## src/rtl/uart_cmd.sv

```systemverilog
// Byte-stream command decoder: opcode byte (MSB selects short/long), then AN argument
// bytes for long opcodes, emitted as one command word with an inter-byte timeout.
module uart_cmd #(
  parameter int DW = 8,
  parameter int AN = 4,
  parameter int TN = 65536,
  parameter int TL = $clog2(TN)
) (
  input  logic             clk,
  input  logic             rst,
  input  logic             str_tvalid,
  input  logic [DW-1:0]    str_tdata,
  output logic             str_tready,
  output logic             cmd_tvalid,
  input  logic             cmd_tready,
  output logic [DW-1:0]    cmd_code,
  output logic [AN*DW-1:0] cmd_data,
  output logic             cmd_long,
  output logic             err_tmo
);

  localparam int            CW       = (AN > 1) ? $clog2(AN) : 1;
  localparam logic [TL-1:0] TMO_LOAD = TL'(TN - 1);
  localparam logic [CW-1:0] ARG_LAST = CW'(AN - 1);

  typedef enum logic [1:0] {IDLE, ARG, OUT} state_t;

  state_t        state, state_nxt;
  logic [CW-1:0] arg_cnt;
  logic [TL-1:0] tmo_cnt;
  logic          byte_xfer;
  logic          tmo_hit;

  assign byte_xfer = str_tvalid && str_tready;

  always_ff @(posedge clk or negedge rst) begin
    if (!rst) state <= IDLE;
    else      state <= state_nxt;
  end

  // Handshake outputs depend only on state, so no str_tdata -> cmd_* path exists.
  always_comb begin
    state_nxt  = state;
    str_tready = 1'b0;
    cmd_tvalid = 1'b0;
    tmo_hit    = 1'b0;
    case (state)
      IDLE: begin
        str_tready = 1'b1;
        if (str_tvalid) state_nxt = str_tdata[DW-1] ? ARG : OUT;
      end
      ARG: begin
        str_tready = 1'b1;
        if (str_tvalid) begin
          if (arg_cnt == ARG_LAST) state_nxt = OUT;
        end else if (tmo_cnt == '0) begin
          tmo_hit   = 1'b1;
          state_nxt = IDLE;
        end
      end
      OUT: begin
        cmd_tvalid = 1'b1;
        if (cmd_tready) state_nxt = IDLE;
      end
      default: state_nxt = IDLE;
    endcase
  end

  always_ff @(posedge clk or negedge rst) begin
    if (!rst) begin
      cmd_code <= '0;
      cmd_data <= '0;
      cmd_long <= 1'b0;
      arg_cnt  <= '0;
      tmo_cnt  <= TMO_LOAD;
      err_tmo  <= 1'b0;
    end else begin
      err_tmo <= tmo_hit;

      // A byte on the same edge as an expiring count wins: reload beats timeout.
      if (byte_xfer)
        tmo_cnt <= TMO_LOAD;
      else if (state == ARG && tmo_cnt != '0)
        tmo_cnt <= tmo_cnt - TL'(1);

      if (tmo_hit) cmd_data <= '0;

      if (byte_xfer) begin
        case (state)
          IDLE: begin
            cmd_code <= str_tdata;
            cmd_data <= '0;
            cmd_long <= str_tdata[DW-1];
            arg_cnt  <= '0;
          end
          ARG: begin
            cmd_data[arg_cnt*DW +: DW] <= str_tdata;
            arg_cnt                    <= arg_cnt + CW'(1);
          end
          default: ;
        endcase
      end
    end
  end

endmodule

```

## config.mk

```make
export PLATFORM = ihp-sg13g2
export DESIGN_NAME = uart_cmd
export DESIGN_NICKNAME = d
export VERILOG_FILES = /design/src/rtl/uart_cmd.sv
export SDC_FILE = /design/constraint.sdc
export NUM_CORES = 1
export LEC_CHECK = 0
export ABC_AREA = 1
export BUFFER_PORTS_ARGS = -buffer_cell sg13g2_buf_4
export CORE_UTILIZATION = 55
export DETAILED_ROUTE_END_ITERATION = 10
export PLACE_DENSITY = 0.85
export SLEW_MARGIN = 10
export SYNTH_ARGS = -nofsm -noshare
export SYNTH_HDL_FRONTEND = slang
export SYNTH_SLANG_ARGS = --single-unit
```

## constraint.sdc

```tcl
create_clock -name clk -period 2.49 [get_ports clk]
set_input_delay 0.3735 -clock clk [delete_from_list [all_inputs] [get_ports clk]]
set_output_delay 0.3735 -clock clk [all_outputs]
set_load 0.005 [all_outputs]
```

==> results of run 1 <==
==> power by group <==
part	internal, mW	switching [mW]
logic	0.311	0.353
registers	1.59	0.0845
clock network	0.486	0.271
total	2.38	0.708
==> sequential cells by signal (all words and copies together) (netlist names) <==
register,flops
state,2
tmo_cnt,16
arg_cnt,2
cmd_data,32
err_tmo,1
cmd_code,8
==> worst paths after layout <==
kind / start / endpoint / slack (ns) / cells past startpoint
max: tmo_cnt[1] / cmd_data[2] / 0.34 / 12
min: str_tdata[7] / cmd_code[7] / 0.24 / 3
max reg2reg: tmo_cnt[1] / cmd_data[2] / 0.34 / 12
min reg2reg: tmo_cnt[3] / tmo_cnt[3] / 0.29 / 2
max in group asynchronous: rst / cmd_data[21] / 1.59 / 4
min in group asynchronous: rst / cmd_code[7] / 0.25 / 1
==> final cells by class <==
type,count,share of cell area
clock buffers,17,0.0607
repair buffers,80,0.152
inverters,30,0.0261
clock inverters,3,0.00253
flip-flops and latches,61,0.463
multi-input cells,213,0.296
==> worst max-delay path: stages (launching register included) <==
cell	delay [ns]
dfrbpq_1	0.23
nand2_2	0.09
nor3_2	0.09
nand4_1	0.23
nor3_2	0.13
nand4_1	0.27
nor3_2	0.19
nand2_1	0.08
inv_1	0.05
nand4_1	0.32
buf_1	0.23
nand3_1	0.07
o21ai_1	0.05
==> layout by cell type (no fill, tap or decap) <==
master	netlist	routed
a21oi_1	7	7
nand2b_1	6	6
inv_4	1	1
nor3_2	3	3
nand2_1	67	67
a21oi_2	1	1
buf_8	3	16
nand3_1	44	44
dfrbpq_1	61	61
nand2b_2	1	1
nand2_2	5	5
mux2_1	7	7
nand4_1	4	4
o21ai_1	47	47
inv_1	29	32
a22oi_1	4	4
xnor2_1	1	1
buf_1	6	25
nor3_1	1	1
buf_4	2	56
nor2_1	15	15
==> per-layer routing <==
metal,share of wire,routed length (um),global-route usage
Metal5,0,0,0
Metal4,0.021,204,0
Metal3,0.45,4330,0.127
Metal2,0.53,5020,0.196
==> metrics by stage <==
step	cells	utilization	power, mW	cell area [um^2]
floorplan	316	-	2.04	5250
global placement	384	0.657	2.32	6050
detailed placement	384	0.657	2.34	6050
CTS	404	0.701	3.11	6450
global route	404	0.701	3.23	6450
finish	404	0.701	3.09	6450
==> kinds of logic (layout without fill, tap and decap cells) <==
family,count (synthesis),in the layout,synth area share
buf+inv,42,130,0.0680
mux,7,7,0.0242
compound gates,59,59,0.104
simple gates,146,146,0.232
xor+xnor,1,1,0.00276
flops,61,61,0.569
==> metrics.md, run 1 <==
| Metric | Value |
|---|---|
| Gr ovfl total | 0 |
| Final ANT Viol Nets | 0 |
| HPWL Detailed | approximately 7300 um |
| Maximum fanout along the worst path | 8 |
| Mean Syn Cell Area | between 15 and 20 um^2 |
| Std-Cell Rows | 25 |
| Routed vias | 2,446 |
| Max-fanout violation count | 1 |
| Max-slew violations | 0 |
| Effective utilization at floorplan | 0.571 |
| Fmax | around 470 MHz |
| Final min period | 2.15 ns |
| Largest net degree at the start of global routing | 17 |
| Layout cell share with drive strength beyond 1 | 0.205 |
| Endpoints failing setup | 0 |
| Hold/Removal Path Class | input port to flop |
| CTS buffer count | 17 |
| CTS-repair resized insts | 0 |
| Final hold vios | 0 |
| I/O Buffers | 55 |
| Core ar. | between 9000 and 10,000 um^2 |
| Clk sink count | just over 60 |
| Worst-Margin Slew | 0.375 ns |
| Mapped cell area | around 5300 um^2 |
| Top cells by area, synth | dfrbpq_1 (57%), nand2_1 (9.3%), o21ai_1 (8.1%), nand3_1 (7.6%), inv_1 (3.0%) |
| Final WL | between 9000 and 10,000 um |
| CTS tree | done |
| Pre-antenna DRT Iters | 4 |
| Worst Setup Start Kind | flop |
| First-pass GRT wire length | roughly 16,000 um |
| RSZ-0062 raised after global routing | false |
| Placer Congestion | between 0.5 and 0.6 |
| TNS Setup | 0 ns |
| Final hold slack | roughly 0.24 ns |
| Max cap viols | 0 |
| NumNets Final | around 420 |
| Per-cell routed wire length | ~24 um |
| Post-synth top area share | 0.569 |
| Number of global-route vias before repair | roughly 2,500 |
| Die ar. | 17,600 um^2 |
| Worst EP arrival | between 2 and 2.5 ns |
| Area of the multi-input gates | 1910 um^2 |
| Outcome | finished, violations left |
| Fillers | 420 |
| Final WS setup | ~0.34 ns |
| Syn. warnings | 1 |
| Commonest cells in the netlist | nand2_1 (67), dfrbpq_1 (61), o21ai_1 (47), nand3_1 (44), inv_1 (29) |
| Area Overhead vs Synth | 22.8% |
| Synthesis-stage register bit count | about 60 |
| Die W | 133 um |
| Critical path endpoint category | flop |
| Post-CTS setup buffers | 0 |
| Most numerous cell in the Yosys netlist | nand2_1 |
| Dominant synthesized flop cell | dfrbpq_1 |
| Worst path required time | approximately 2.7 ns |
| Initial antenna violation count | 0 |
| Worst setup path class | flop to flop |
| Synth area leader | dfrbpq_1 |
| CTS root buf | buf_4 |
| CTS max path bufs | 2 |
| Failing checks | max-fanout violations |
| Worst skew pair latency | around 0.33 ns |
| Final period util | 0.862 |
| Sequential area share after synthesis | 0.569 |
| # DRC | 0 |
| Synth cell types | 22 |
| Via density | 6.05 |
| Power Density | around 480 nW/um^2 |
| Clk slew on worst S/H paths | roughly 0.030 ns |
| Global Route Usage Sum | 0.0788 |
| Fin Clk Skew | 0.00858 ns |
| I/O pin count | 56 |
| Rel. slew slack | 0.850 |
| Initial DRC Count | ~160 |
| H-tree depth | 4 |
| Syn Inst Count | between 300 and 400 |
| Syn Nets | around 330 |
| Antenna Cells | 0 |
| Die Y | between 100 and 150 um |
| Cell leakage power | around 220 nW |
| Hold-fix buffers, CTS | 0 |
| Max VDD drop | 3950 uV |
| Pre-CTS WS | 0.390 ns |
| Sequential cell area | ~3000 um^2 |
| N_taps | 0 |
Power figures use the tool's default switching activity.
==> run 2: changes to the inputs <==
Settings changed: CORE_UTILIZATION 55 to 50, PLACE_DENSITY 0.85 to 0.81.
Clock period 2.49 ns to 1.84 ns, I/O delays scaled along.
==> run 2 against run 1 <==
Against the previous run:
- the flow still finishes with violations (max-fanout violations)
- sequential share of layout area fell by 1.8 points
- wire length rose by 6.4%
- count of clock-buffer cells in the layout did not move
- hold slack got worse by 0.088 ns
- design area rose by 4.2%
- worst setup slack got worse by 0.29 ns
- maximum frequency rose by 20%
- critical path type unchanged
- largest power group unchanged
- highest routed layer unchanged
==> metrics.md, run 2 (synthesized netlist as in run 1, its figures left out) <==
| Metric | Value |
|---|---|
| CTS max path bufs | 2 |
| Final period util | 0.969 |
| Layout cell share with drive strength beyond 1 | 0.242 |
| Final WS setup | about 0.056 ns |
| Final WL | roughly 10,000 um |
| Maximum fanout along the worst path | 7 |
| Power Density | roughly 630 nW/um^2 |
| Most frequent cells in the layout | nand2_1 (64), dfrbpq_1 (59), buf_4 (59) |
| CP max stage delay | approximately 0.19 ns |
| Fmax | 561 MHz |
| Per-cell routed wire length | 23.9 um |
| Area Overhead vs Synth | 27.9% |
| CTS tree | done |
| Cells on worst reg2reg path | 14 |
| Pre-antenna DRT Iters | 4 |
| Crit path to | tmo_cnt[9] |
| NumNets Final | roughly 440 |
| Largest registers | cmd_data: 32 flops, tmo_cnt: 16 flops, cmd_code: 8 flops |
| Std-Cell Rows | 26 |
| HPWL Detailed | roughly 7800 um |
| Rel. slew slack | 0.864 |
| I/O Buffers | 55 |
| Die Y | between 100 and 150 um |
| Fin Clk Skew | between 0.002 and 0.003 ns |
| Final hold vios | 0 |
| Worst-Margin Slew | ~0.34 ns |
| R2R setup slack | 0.06 ns |
| Reg2Reg Capture Point | tmo_cnt[9] |
| Top reg by flops | cmd_data |
| Total power draw | 4.25 mW |
| N_taps | 0 |
| Failing checks | max-fanout violations |
| Pre-CTS WS | 0.0543 ns |
| Endpoints failing setup | 0 |
| Global Route Usage Sum | 0.0767 |
| Hold/Removal Path Class | input port to flop |
| CP cell instances | nand2_2 > nor3_2 > nand4_1 > nor3_2 > nand4_1 > nor3_2 > buf_1 > nand3_1 > nand2_2 > nand2_2 > inv_4 > buf_2 > nand2_2 > o21ai_1 |
| Max cap viols | 0 |
| Max VDD drop | ~9500 uV |
| Max-slew violations | 0 |
| I/O pin count | 56 |
| Max reg flops | 32 |
| Clk sink count | around 60 |
| Critical path endpoint category | flop |
| First-pass GRT wire length | 16,500 um |
| Die W | about 140 um |
| Max-fanout violation count | 1 |
| # DRC | 0 |
| Placer Congestion | 0.500 |
| Worst skew pair latency | 0.32 ns |
| CTS buffer count | 17 |
| H-tree depth | 4 |
| Effective utilization at floorplan | 0.523 |
| Worst Setup SP | tmo_cnt[0] |
| Worst setup path class | flop to flop |
| Final min period | roughly 1.8 ns |
| Core ar. | approximately 10,000 um^2 |
| Crit path top cell by count | nand2_2 |
| Die ar. | around 19,000 um^2 |
| Initial antenna violation count | 0 |
| Worst Setup Start Kind | flop |
| Cell leakage power | around 260 nW |
| Clk slew on worst S/H paths | approximately 0.030 ns |
| Outcome | finished, violations left |
| RSZ-0062 raised after global routing | true |
| Initial DRC Count | around 150 |
| Final ANT Viol Nets | 0 |
| Reg-to-reg startpoint | tmo_cnt[0] |
| Number of global-route vias before repair | 2,574 |
| Gr ovfl total | 0 |
| Via density | between 5 and 6 |
| Most common cell after layout, fill and taps aside | nand2_1 |
| Worst EP arrival | 1.97 ns |
| CP max-delay cell | dfrbpq_2 |
| Antenna Cells | 0 |
| Largest net degree at the start of global routing | 17 |
| CTS root buf | buf_4 |
| Worst path required time | 2.03 ns |
| Routed vias | about 2,500 |
run 2: layout make-up:
class | instances | area, um^2
Clock inverter | 3 | 16.3
Inverter | 30 | 171
Clock buffer | 17 | 392
Multi-Input combinational cell | 213 | 1920
Sequential cell | 61 | 2990
Timing Repair Buffer | 101 | 1230
Fill cell | 484 | 3330
run 2: critical path: cells and delay by family (launching register included):
kind / cells / cell delay, ns
compound gates: 1 / 0.04
simple gates: 10 / 1.15
buf+inv: 3 / 0.26
flops: 1 / 0.19
run 2: worst min path at each step:
stage,from,endpoint,slack (ns),cells after the start
floorplan,tmo_cnt[7],tmo_cnt[7],0.27,2
global placement,tmo_cnt[3],tmo_cnt[3],0.28,2
detailed placement,tmo_cnt[3],tmo_cnt[3],0.29,2
CTS,str_tdata[6],cmd_code[6],0.14,2
global route,str_tdata[6],cmd_code[6],0.12,2
finish,str_tdata[6],cmd_code[6],0.15,2
run 2: stage by stage:
stage          setup TNS (ns)  hold slack, ns  instance area, um^2  std cells  utilization
6_report                    0           0.149                 6720        425        0.669
5_1_grt                 -2.34           0.123                 6720        425        0.669
4_1_cts                     0           0.136                 6540        413        0.651
3_5_place_dp                0           0.286                 6130        393        0.610
3_3_place_gp                0           0.280                 6130        393        0.610
2_1_floorplan               0           0.267                 5250        316            -
run 2: report_power, final:
part | switching [mW] | internal, mW
combinational | 0.500 | 0.471
clock | 0.358 | 0.657
sequential | 0.115 | 2.15
run 2: metal layers:
metal / vias up / GRT usage / wire length (um)
Metal2: 1118 / 0.199 / 5330
Metal3: 76 / 0.117 / 4400
Metal1: 1329 / - / -
Metal5: - / 0.000372 / 0
Metal4: 0 / 0.000244 / 439
run 2: repair_timing:
| item | CTS | global route |
|---|---|---|
| resized for setup | 0 | 24 |
| setup buffers | 0 | 12 |
| hold buffers | 0 | 0 |
| endpoints found under the setup margin | 0 | 46 |
==> run 3: changes to the inputs <==
Settings changed: CORE_UTILIZATION 50 to 55, PLACE_DENSITY 0.81 to 0.85.
Clock period 1.84 ns to 2 ns, I/O delays scaled along.
==> run 3 against run 2 <==
Against the previous run:
- final cell count fell by 3.5%
- via count shrank 2.3%
- wire length is 0.17% higher
- the flow still finishes with violations (max-fanout violations)
- hold slack better by 0.014 ns
- critical path depth fell by 1
- highest routed layer unchanged
==> metrics.md, run 3 (synthesized netlist as in run 1, its figures left out) <==
| Metric | Value |
|---|---|
| Worst skew pair latency | about 0.33 ns |
| N_taps | 0 |
| Global Route Usage Sum | 0.0829 |
| H-tree depth | 4 |
| Hold-fix buffers, CTS | 0 |
| Gr ovfl total | 0 |
| Metal3 WL | around 4300 um |
| I/O Buffers | 55 |
| Routed wl Metal4 | approximately 320 um |
| CTS tree | done |
| Die W | between 100 and 150 um |
| Hold/Removal Path Class | input port to flop |
| Area Overhead vs Synth | 24.2% |
| Final period util | 0.939 |
| WL Metal2 | around 5500 um |
| Final ANT Viol Nets | 0 |
| R2R setup slack | about 0.12 ns |
| Effective utilization at floorplan | 0.571 |
| Critical path endpoint category | flop |
| Top reg by flops | cmd_data |
| I/O pin count | 56 |
| Initial DRC Count | approximately 150 |
| Power Density | about 600 nW/um^2 |
| Worst setup path class | flop to flop |
| Std-Cell Rows | 25 |
| Final hold vios | 0 |
| Max cap viols | 0 |
| Die ar. | around 18,000 um^2 |
| Largest net degree at the start of global routing | 17 |
| Routed vias | approximately 2,500 |
| Total power draw | 3.86 mW |
| Initial antenna violation count | 0 |
| Most frequent cells in the layout | nand2_1 (67), dfrbpq_1 (60), buf_4 (59) |
| Worst EP arrival | just over 2 ns |
| Clk slew on worst S/H paths | 0.03 ns |
| Outcome | finished, violations left |
| Max-fanout violation count | 1 |
| Number of global-route vias before repair | roughly 2,600 |
| Most common cell after layout, fill and taps aside | nand2_1 |
| # DRC | 0 |
| Failing checks | max-fanout violations |
| CTS max path bufs | 2 |
| Uppermost layer routed | Metal4 |
| Max-slew violations | 0 |
| CTS root buf | buf_4 |
| Final min period | ~1.9 ns |
| Placer Congestion | roughly 0.51 |
| Maximum fanout along the worst path | 7 |
| Antenna Cells | 0 |
| Fmax | roughly 530 MHz |
| Rel. slew slack | 0.846 |
| Post-route design area | approximately 6500 um^2 |
| CTS buffer count | 17 |
| Layout cell share with drive strength beyond 1 | 0.220 |
| HPWL Detailed | about 7700 um |
| Worst path required time | between 2 and 2.5 ns |
| Final WL | around 10,000 um |
| Clk sink count | 61 |
| Core ar. | a little over 9000 um^2 |
| Layout Utilization | 0.709 |
| Worst Setup Start Kind | flop |
| Worst-Margin Slew | about 0.39 ns |
| Largest registers | cmd_data: 32 flops, tmo_cnt: 16 flops, cmd_code: 8 flops |
| Via density | roughly 6 |
| Max reg flops | 32 |
| DP Area | 6080 um^2 |
| Per-cell routed wire length | roughly 25 um |
| Endpoints failing setup | 0 |
| Fin Clk Skew | approximately 0.009 ns |
| Max VDD drop | ~9300 uV |
| Die Y | 133 um |
| NumNets Final | approximately 420 |
| First-pass GRT wire length | between 15,000 and 20,000 um |
| Cell leakage power | between 200 and 250 nW |
| Pre-antenna DRT Iters | 5 |
[run 3: layout make-up]
type	instances	area (um^2)
Clock inverter	3	16.3
Multi-Input combinational cell	213	1910
Clock buffer	17	392
Sequential cell	61	2990
Inverter	30	169
Fill cell	410	2680
Timing Repair Buffer	86	1050
[run 3: worst paths after layout]
path | cells after the start | startpoint | endpoint
min in group asynchronous | 1 | rst | tmo_cnt[13]
worst max register to register | 13 | tmo_cnt[0] | tmo_cnt[7]
max in group asynchronous | 3 | rst | cmd_code[3]
worst min-delay path | 3 | str_tdata[7] | state[0]
worst max-delay path | 13 | tmo_cnt[0] | tmo_cnt[7]
worst min register to register | 2 | tmo_cnt[3] | tmo_cnt[3]
[run 3: through the flow]
step | setup TNS (ns) | std cells | setup WS [ns] | hold WS, ns
2_1_floorplan | 0 | 316 | 0.378 | 0.267
3_3_place_gp | 0 | 386 | 0.294 | 0.277
3_5_place_dp | 0 | 386 | 0.178 | 0.282
4_1_cts | 0 | 406 | 0.119 | 0.147
5_1_grt | -0.0381 | 410 | -0.0141 | 0.141
6_report | 0 | 410 | 0.122 | 0.163
[run 3: where the power goes]
part / switching [mW] / internal [mW]
sequential: 0.104 / 1.98
combinational: 0.445 / 0.394
clock: 0.339 / 0.606
[run 3: what timing repair did]
item	4_1_cts	5_1_grt
setup buffers	0	4
endpoints found under the setup margin	0	40
resized for setup	0	1
[run 3: worst max-delay path, cell delays in order, from the launching register on]
cell      delay, ns
dfrbpq_1       0.21
nand2_2        0.08
nor3_2         0.09
nand4_1        0.19
nor3_2         0.16
nand4_1        0.20
nor3_2         0.18
nand3_1        0.16
nand2_2        0.08
nand2_2        0.10
inv_4          0.06
buf_1          0.12
nand2_1        0.07
o21ai_1        0.05
[run 3: per-layer routing]
metal	vias to the layer above	track usage
Metal2	1120	0.223
Metal5	-	0
Metal1	1293	-
Metal4	0	0
Metal3	52	0.121
